[src/rtl/fetch_phase_sequencer.sv]
// Fetch/execute sequencer feeding the decode ROM: PC, fetch register, phase bit and C/Z flags.
// The decode address is formed only from registers, so the ROM never sees a combinational input path.
module fetch_phase_sequencer #(
  parameter int PC_W   = 12,
  parameter int WORD_W = 8
) (
  input  logic              clk,
  input  logic              reset,
  input  logic              enable,
  input  logic [WORD_W-1:0] prog_byte,
  input  logic              inc_pc,
  input  logic              load_pc,
  input  logic [PC_W-1:0]   load_addr,
  input  logic              load_flags,
  input  logic              alu_c,
  input  logic              alu_z,
  output logic [PC_W-1:0]   prog_addr,
  output logic [3:0]        opcode,
  output logic [3:0]        oprnd,
  output logic              c_flag,
  output logic              z_flag,
  output logic              phase,
  output logic [6:0]        dec_addr
);

  typedef enum logic {FETCH = 1'b0, EXEC = 1'b1} phase_e;

  phase_e            phase_q, phase_d;
  logic [PC_W-1:0]   pc_q, pc_d;
  logic [3:0]        opcode_q, opcode_d;
  logic [3:0]        oprnd_q, oprnd_d;
  logic              c_q, c_d;
  logic              z_q, z_d;

  always_comb begin
    phase_d  = phase_q;
    pc_d     = pc_q;
    opcode_d = opcode_q;
    oprnd_d  = oprnd_q;
    c_d      = c_q;
    z_d      = z_q;
    if (enable) begin
      // Latch the instruction only on the fetch edge so EXEC decodes a stable word.
      if (phase_q == FETCH) begin
        opcode_d = prog_byte[WORD_W-1 -: 4];
        oprnd_d  = prog_byte[3:0];
        phase_d  = EXEC;
      end else begin
        phase_d  = FETCH;
      end
      // Jump beats increment; PC wraps naturally at 2^PC_W.
      if (load_pc)     pc_d = load_addr;
      else if (inc_pc) pc_d = pc_q + 1'b1;
      if (load_flags) begin
        c_d = alu_c;
        z_d = alu_z;
      end
    end
  end

  always_ff @(posedge clk or posedge reset) begin
    if (reset) begin
      phase_q  <= FETCH;
      pc_q     <= '0;
      opcode_q <= '0;
      oprnd_q  <= '0;
      c_q      <= 1'b0;
      z_q      <= 1'b0;
    end else begin
      phase_q  <= phase_d;
      pc_q     <= pc_d;
      opcode_q <= opcode_d;
      oprnd_q  <= oprnd_d;
      c_q      <= c_d;
      z_q      <= z_d;
    end
  end

  assign prog_addr = pc_q;
  assign opcode    = opcode_q;
  assign oprnd     = oprnd_q;
  assign c_flag    = c_q;
  assign z_flag    = z_q;
  assign phase     = phase_q;
  assign dec_addr  = {opcode_q, c_q, z_q, phase_q};

endmodule

[config.mk]
export PLATFORM = asap7
export DESIGN_NAME = fetch_phase_sequencer
export DESIGN_NICKNAME = d
export VERILOG_FILES = /design/src/rtl/fetch_phase_sequencer.sv
export SDC_FILE = /design/constraint.sdc
export NUM_CORES = 1
export LEC_CHECK = 0
export BUFFER_PORTS_ARGS = -buffer_cell BUFx4_ASAP7_75t_R
export CORE_MARGIN = 3
export CORE_UTILIZATION = 54
export CORNER = TC
export CTS_CLUSTER_DIAMETER = 8
export DETAILED_ROUTE_END_ITERATION = 12
export GPL_TIMING_DRIVEN = 0
export PLACE_DENSITY = 0.95
export SYNTH_ARGS = -nofsm -noshare
export SYNTH_HDL_FRONTEND = slang
export SYNTH_SLANG_ARGS = --single-unit
[constraint.sdc]
# times in ps, capacitances in fF
create_clock -name clk -period 380 [get_ports clk]
set_clock_uncertainty 5 [all_clocks]
set_input_delay 38 -clock clk [delete_from_list [all_inputs] [get_ports clk]]
set_output_delay 38 -clock clk [all_outputs]
set_load 5 [all_outputs]
==> impl_metrics.ini, run 1 <==
[logic_synthesis]
syn_inst = 148
syn_area_um2 = 19.83
avgSynthCellArea_um2 = 0.1340
ys_ff_latch = 23
synthDistinctLibCells = 26
yosysWarningCount = 1
ys_seq_area_share_pct = 43.97

[placement]
dp_hpwl_um = 474.2
gp_congestion = 0.5279
dpl-instance-area_um2 = 27.73
post-place-ws_ps = 114.3
post-place-cells = 268
port_buffers = 56

[critical_path]
crit_buf_inv = 1
crit_path_max_fanout = 8
start_kind = flip-flop
critPathCaptureType = flip-flop
worst_path_dominant_cell_family = simple AND/OR/NAND/NOR gates
path_class = flip-flop to flip-flop
slowest_stage = DFFASRHQNx1
path_cells = OR5x1, BUFx6f, OR5x1, OAI22x1, AO22x2
cp_common_cell = OR5x1
cp.arrival_ps = 306
cpPeakStageDelay_ps = 86
worstPathRequired_ps = 413

[global_routing]
use_m3_pct = 8.214
grt-ovfl-total = 0
grt_pass1_wl_um = 858
track_usage_pct = 4.612
first_global_vias = 1598
m4_usage_pct = 4.506
use_m2_pct = 7.825
grt_max_degree = 24
globalRoute.busiestLayer = M3

[floorplanning]
dieArea_um2 = 145.4
start_util_pct = 58.34
die_w_um = 12.06
io_pins = 58
core_area_um2 = 33.99
rows = 21
fp.dieH_um = 12.06

[sta]
fin_crit_ps = 273.4
setup_slack_ps = 106.6
rsz0062_at_grt = no
finalSetupViolCount = 0
slew_headroom_pct = 40.36
tightest_slew_ps = 190.9
tns_ps = 0
whs_ps = 3.332
drv_slew = 0
timing.final.crit_share_pct = 71.95
fmax_mhz = 3658
hold_violations = 0

[power_and_ir_drop]
p_int_uw = 205.2
clkPwrFrac_pct = 12.0
vdd_drop_max_uv = 4135
power.density_mw_per_mm2 = 12380
switching_share_pct = 41.09
combPwrFrac_pct = 55.7
pwr-share-seq_pct = 32.4
p_switching_uw = 143.2
power_leakage_uw = 0.02045

[run_status]
run_status = completed

[routing]
drt_drc_violations_left = 0
drt_wl_total_um = 554
routed_via_density = 6.158
antenna_left = 0
wl_per_cell_um = 2.037
firstDrtPassIters = 2
vias = 1675
drtIter0Drc = 69

[clocking]
postCtsSetupBuffers = 0
htreeDepth = 1
cts_sinks = 23
clkTransAtPathRegs_ps = 44
clk_latency_ps = 48
cts_root_buffer = BUFx2
cts_tree = done
cts_resized = 0
hold_buffers = 0
numCtsBuffers = 3
clockBufferDepth = 2

[layout]
layout.nets = 259
seqCellArea_um2 = 8.719
finish.instance_area_um2 = 28.15
multi_input_area_um2 = 8.558
instances_no_fill = 272
n_antenna_cell = 0
drive_gt1_share_pct = 42.17
syn2layout_area_growth_pct = 41.98
fillers = 183

[job]
cap_violations = 0

[min_path]
min_path_type = primary input to flip-flop
power by group through the flow:
stage | clock (uW) | sequential, uW | combinational, uW
detailed placement | 0 | 115 | 196
global placement | 0 | 114 | 194
finish | 41.7 | 113 | 194
CTS | 41.8 | 113 | 197
global route | 43.8 | 114 | 203
floorplan | 0 | 113 | 126
stage by stage:
step | total power, uW | util, %
floorplan | 238.8 | -
global placement | 308.6 | 81.60
detailed placement | 311.5 | 81.60
CTS | 351.5 | 82.84
global route | 361.1 | 82.84
finish | 348.5 | 82.84
state kept, by name (all words and copies together) (netlist names):
register / flops
phase: 1
opcode: 4
c_flag: 1
z_flag: 1
prog_addr: 12
oprnd: 4
cell type report:
class / instances / share of cell area, %
tie: 23 / 3.573
clock buffer: 4 / 1.502
tap: 42 / 4.350
sequential: 23 / 30.97
multi-input combinational: 82 / 30.40
buffer: 14 / 4.505
inverter: 28 / 4.402
timing repair buffer: 56 / 20.30
placed cells by master, fill, tap and decap left out, types with 2 or more instances in the layout:
| cell | count |
|---|---|
| AND2x2 | 3 |
| AND3x1 | 2 |
| AO21x1 | 11 |
| AO22x1 | 12 |
| AO22x2 | 2 |
| AO32x1 | 4 |
| BUFx2 | 12 |
| BUFx3 | 2 |
| BUFx4 | 56 |
| BUFx6f | 3 |
| DFFASRHQNx1 | 23 |
| INVx1 | 27 |
| NAND2x1 | 14 |
| NOR2x1 | 4 |
| OA21x2 | 11 |
| OAI21x1 | 3 |
| OAI22x1 | 2 |
| OR2x4 | 2 |
| OR3x1 | 5 |
| OR5x1 | 2 |
| TIEHIx1 | 23 |
cell usage after synthesis:
master	count	area share [%]
BUFx3	2	0.88
TIEHIx1	1	0.22
OR2x4	2	1.2
OR5x1	2	1.2
OR4x2	1	0.59
OAI22x1	2	1.5
OAI21x1	3	1.8
NOR2x1	4	1.8
AO32x1	4	2.4
XNOR2x2	1	0.81
AO22x1	12	7.9
BUFx6f	3	2.2
DFFASRHQNx1	23	44
OR3x1	5	2.2
BUFx2	9	3.3
AND3x1	2	0.88
INVx1	27	6.0
OA21x2	11	5.7
AND2x2	3	1.3
OA211x2	1	0.59
AO21x1	11	4.9
INVx2	1	0.29
AO22x2	2	1.5
OR2x2	1	0.44
NAND2x1	14	6.2
OR4x1	1	0.51
worst paths after layout:
kind                         startpoint            end  slack (ps)  cells after the start
setup / recovery           prog_addr[0]  prog_addr[10]         107                      5
hold / removal             prog_byte[5]      opcode[1]           3                      2
setup reg to reg           prog_addr[0]  prog_addr[10]         107                      5
hold reg to reg               opcode[0]      opcode[0]          62                      2
max in group asynchronous         reset   prog_addr[2]         304                      2
min in group asynchronous         reset   prog_addr[5]          32                      2
metal layers:
| metal | share of wire, % | wire length [um] | vias to the layer above |
|---|---|---|---|
| M1 | - | - | 629 |
| M5 | 8.1 | 45 | 0 |
| M7 | 0 | 0 | - |
| M3 | 42 | 231 | 158 |
| M6 | 0 | 0 | 0 |
| M4 | 21 | 116 | 29 |
| M2 | 29 | 161 | 859 |
kinds of logic after synthesis:
group	count (synthesis)	share of synthesized area, %
buf+inv	42	12.65
compound gates	46	26.10
flops	23	43.97
simple gates	35	16.25
other cells	1	0.2206
xor+xnor	1	0.8088
Note: power is estimated with default switching activity, not from simulation.
==> run 2: changes to the inputs <==
--- a/config.mk
+++ b/config.mk
@@ -5,14 +5,15 @@
 export SDC_FILE = /design/constraint.sdc
 export NUM_CORES = 1
 export LEC_CHECK = 0
+export ABC_AREA = 1
 export BUFFER_PORTS_ARGS = -buffer_cell BUFx4_ASAP7_75t_R
 export CORE_MARGIN = 3
-export CORE_UTILIZATION = 54
+export CORE_UTILIZATION = 51
 export CORNER = TC
 export CTS_CLUSTER_DIAMETER = 8
 export DETAILED_ROUTE_END_ITERATION = 12
 export GPL_TIMING_DRIVEN = 0
-export PLACE_DENSITY = 0.95
+export PLACE_DENSITY = 0.94
 export SYNTH_ARGS = -nofsm -noshare
 export SYNTH_HDL_FRONTEND = slang
 export SYNTH_SLANG_ARGS = --single-unit
==> constraint.sdc (replaced) <==
# times in ps, capacitances in fF
create_clock -name clk -period 285 [get_ports clk]
set_clock_uncertainty 5 [all_clocks]
set_input_delay 28.5 -clock clk [delete_from_list [all_inputs] [get_ports clk]]
set_output_delay 28.5 -clock clk [all_outputs]
set_load 5 [all_outputs]
==> run 2 against run 1 <==
Against the previous run: first-iteration DRC count down 43%; die area up 4.4%; largest power group unchanged; global-route usage down 0.22 points; largest cell class is now multi-input gates; clock-buffer cell count unchanged.
==> impl_metrics.ini, run 2 <==
[logic_synthesis]
ys.flop_type = DFFASRHQNx1
avgSynthCellArea_um2 = 0.1324
synth_xor_area_share_pct = 0.7863
synth.most_common_cell = INVx1
ys_seq_area_share_pct = 42.74
synth-adder-area-share_pct = 0
syn_area_um2 = 20.40
synthDistinctLibCells = 21
synth_simple_gate_area_share_pct = 23.37
synth_area_leaders = DFFASRHQNx1 43%, NOR2x1 9.4%, NAND2x1 6.9%
ys_ff_latch = 23
synthArstFlopShare_pct = 100.0
synth-compound-area-share_pct = 21.30
synth_comb_area_leader = simple AND/OR/NAND/NOR gates
yosys.area.top_type = DFFASRHQNx1
syn_inst = 154
synth.top_cell.area_share_pct = 42.74
yosys-top-cells-count = 25 x INVx1, 23 x DFFASRHQNx1, 22 x NOR2x1
yosysWarningCount = 1

[routing]
antenna_left = 0
routed_via_density = 5.527
drt_drc_violations_left = 0
firstDrtPassIters = 4
drtIter0Drc = 39
vias = 1658
drt_wl_total_um = 540
wl_per_cell_um = 1.800

[power_and_ir_drop]
p_switching_uw = 210.4
pwr-share-seq_pct = 30.9
switching_share_pct = 42.76
combPwrFrac_pct = 57.7
p_int_uw = 281.6
power.density_mw_per_mm2 = 16270
clkPwrFrac_pct = 11.4
vdd_drop_max_uv = 7049
power_leakage_uw = 0.02175

[floorplanning]
fp.dieH_um = 12.32
io_pins = 58
start_util_pct = 54.82
core_area_um2 = 37.21
dieArea_um2 = 151.9
rows = 22
die_w_um = 12.32

[critical_path]
crit_path_max_fanout = 5
worstPathRequired_ps = 318
path_class = flip-flop to flip-flop
worst-r2r-setup-slack_ps = 44
path_cells = NOR2x1, NAND2x1, NOR2x1, NAND2x1, AOI21x1, NOR2x1, NOR2x1
r2r-end = prog_addr[8]
cp_common_cell = NOR2x1
critPathCaptureType = flip-flop
start_kind = flip-flop
cpPeakStageDelay_ps = 79
cp.arrival_ps = 274
r2r.worst_path.cells = 7
slowest_stage = DFFASRHQNx1
timing.rr.start = prog_addr[0]

[clocking]
clkTransAtPathRegs_ps = 41
clockBufferDepth = 2
postCtsSetupBuffers = 0
clk_latency_ps = 50
cts_resized = 0
numCtsBuffers = 3
cts_root_buffer = BUFx2
cts_sinks = 23
cts_tree = done
hold_buffers = 19
htreeDepth = 1

[sta]
finalSetupViolCount = 0
drv_slew = 0
slew_headroom_pct = 38.37
tightest_slew_ps = 197.2
rsz0062_at_grt = no
hold_violations = 0
setup_slack_ps = 43.95
timing.final.crit_share_pct = 84.58
fin_crit_ps = 241.1
fmax_mhz = 4148
tns_ps = 0

[global_routing]
grt-ovfl-total = 0
use_m2_pct = 7.229
track_usage_pct = 4.393
first_global_vias = 1702
grt_max_degree = 24
globalRoute.busiestLayer = M3
use_m3_pct = 8.140
grt_pass1_wl_um = 831
m4_usage_pct = 2.892

[layout]
n_antenna_cell = 0
layout_commonest_cell = BUFx4
syn2layout_area_growth_pct = 48.25
layout.nets = 285
drive_gt1_share_pct = 43.36
largest_register_ffs = 12
layout_common_cells = 56 x BUFx4, 32 x BUFx2, 25 x INVx1, 23 x DFFASRHQNx1, 23 x TIEHIx1
fillers = 192
instances_no_fill = 300

[min_path]
min_delay_path_depth = 4
min_to = prog_addr[3]
min_path_type = primary input to flip-flop
min_from = load_addr[3]

[placement]
post-place-ws_ps = 47.37
dp_hpwl_um = 453.9
port_buffers = 56
post-place-cells = 276
gp_congestion = 0.4944

[job]
cap_violations = 0

[run_status]
run_status = completed
==> run 2: changes by cell type in the layout (fill, tap and decap cells not counted), sizes merged, moves of 5 or more <==
cell / change
OR3: -5
AO22: -14
AOI21: +8
NOR2: +19
BUF: +17
OAI21: +5
==> run 2: routing by layer <==
layer	wire length, um	vias to the layer above	part of all wire (%)
M1	-	651	-
M2	146	845	27
M3	243	117	45
M4	78	45	14
M5	71	0	13
M6	0	0	0
M7	0	-	0
==> run 2: logic make-up (layout without fill, tap and decap cells) <==
| family | count (synthesis) | count (layout) |
|---|---|---|
| other | 1 | 23 |
| DFF | 23 | 23 |
| xor gates and xnor gates | 1 | 1 |
| and+or+nand+nor | 50 | 50 |
| AOI/OAI and AO/OA | 41 | 41 |
| buffers and inverters | 38 | 118 |
==> run 2: per-stage QoR <==
stage | utilization [%] | hold WS [ps] | instance area [um^2] | power [uW]
floorplan | - | 29.60 | 21.36 | 337.6
global placement | 76.21 | 55.49 | 28.36 | 434.3
detailed placement | 76.21 | 55.85 | 28.36 | 437.6
CTS | 81.07 | 1.357 | 30.17 | 497.0
global route | 81.27 | 4.162 | 30.24 | 512.7
finish | 81.27 | 5.651 | 30.24 | 492.0
==> run 2: critical path: cells and delay by family (launching register included) <==
family,cells,cell delay [ps]
simple gates,6,124
flops,1,79
compound gates,1,20
==> run 2: power by group through the flow <==
stage          clock, uW  sequential, uW  combinational, uW
2_1_floorplan          0             152                185
3_3_place_gp           0             154                280
3_5_place_dp           0             155                282
4_1_cts             56.4             152                289
5_1_grt             59.4             155                299
6_report            56.1             152                284
==> run 2: cell type report <==
class / instances / area (um^2) / area share, %
flip-flops and latches: 23 / 8.719 / 28.83
inverters: 27 / 1.298 / 4.291
plain buffers: 11 / 1.064 / 3.520
multi-input cells: 92 / 9.273 / 30.67
clock buffers: 4 / 0.4228 / 1.398
tie cells: 23 / 1.006 / 3.327
repair buffers: 76 / 7.173 / 23.72
well taps: 44 / 1.283 / 4.243
==> run 2: how the worst max path moves through the flow <==
stage	from	endpoint	slack, ps	cells past startpoint
floorplan	prog_addr[2]	prog_addr[8]	59	7
global placement	prog_addr[0]	prog_addr[7]	49	6
detailed placement	prog_addr[0]	prog_addr[7]	47	6
CTS	prog_addr[0]	prog_addr[8]	45	7
global route	prog_addr[0]	prog_addr[8]	37	7
finish	prog_addr[0]	prog_addr[8]	44	7
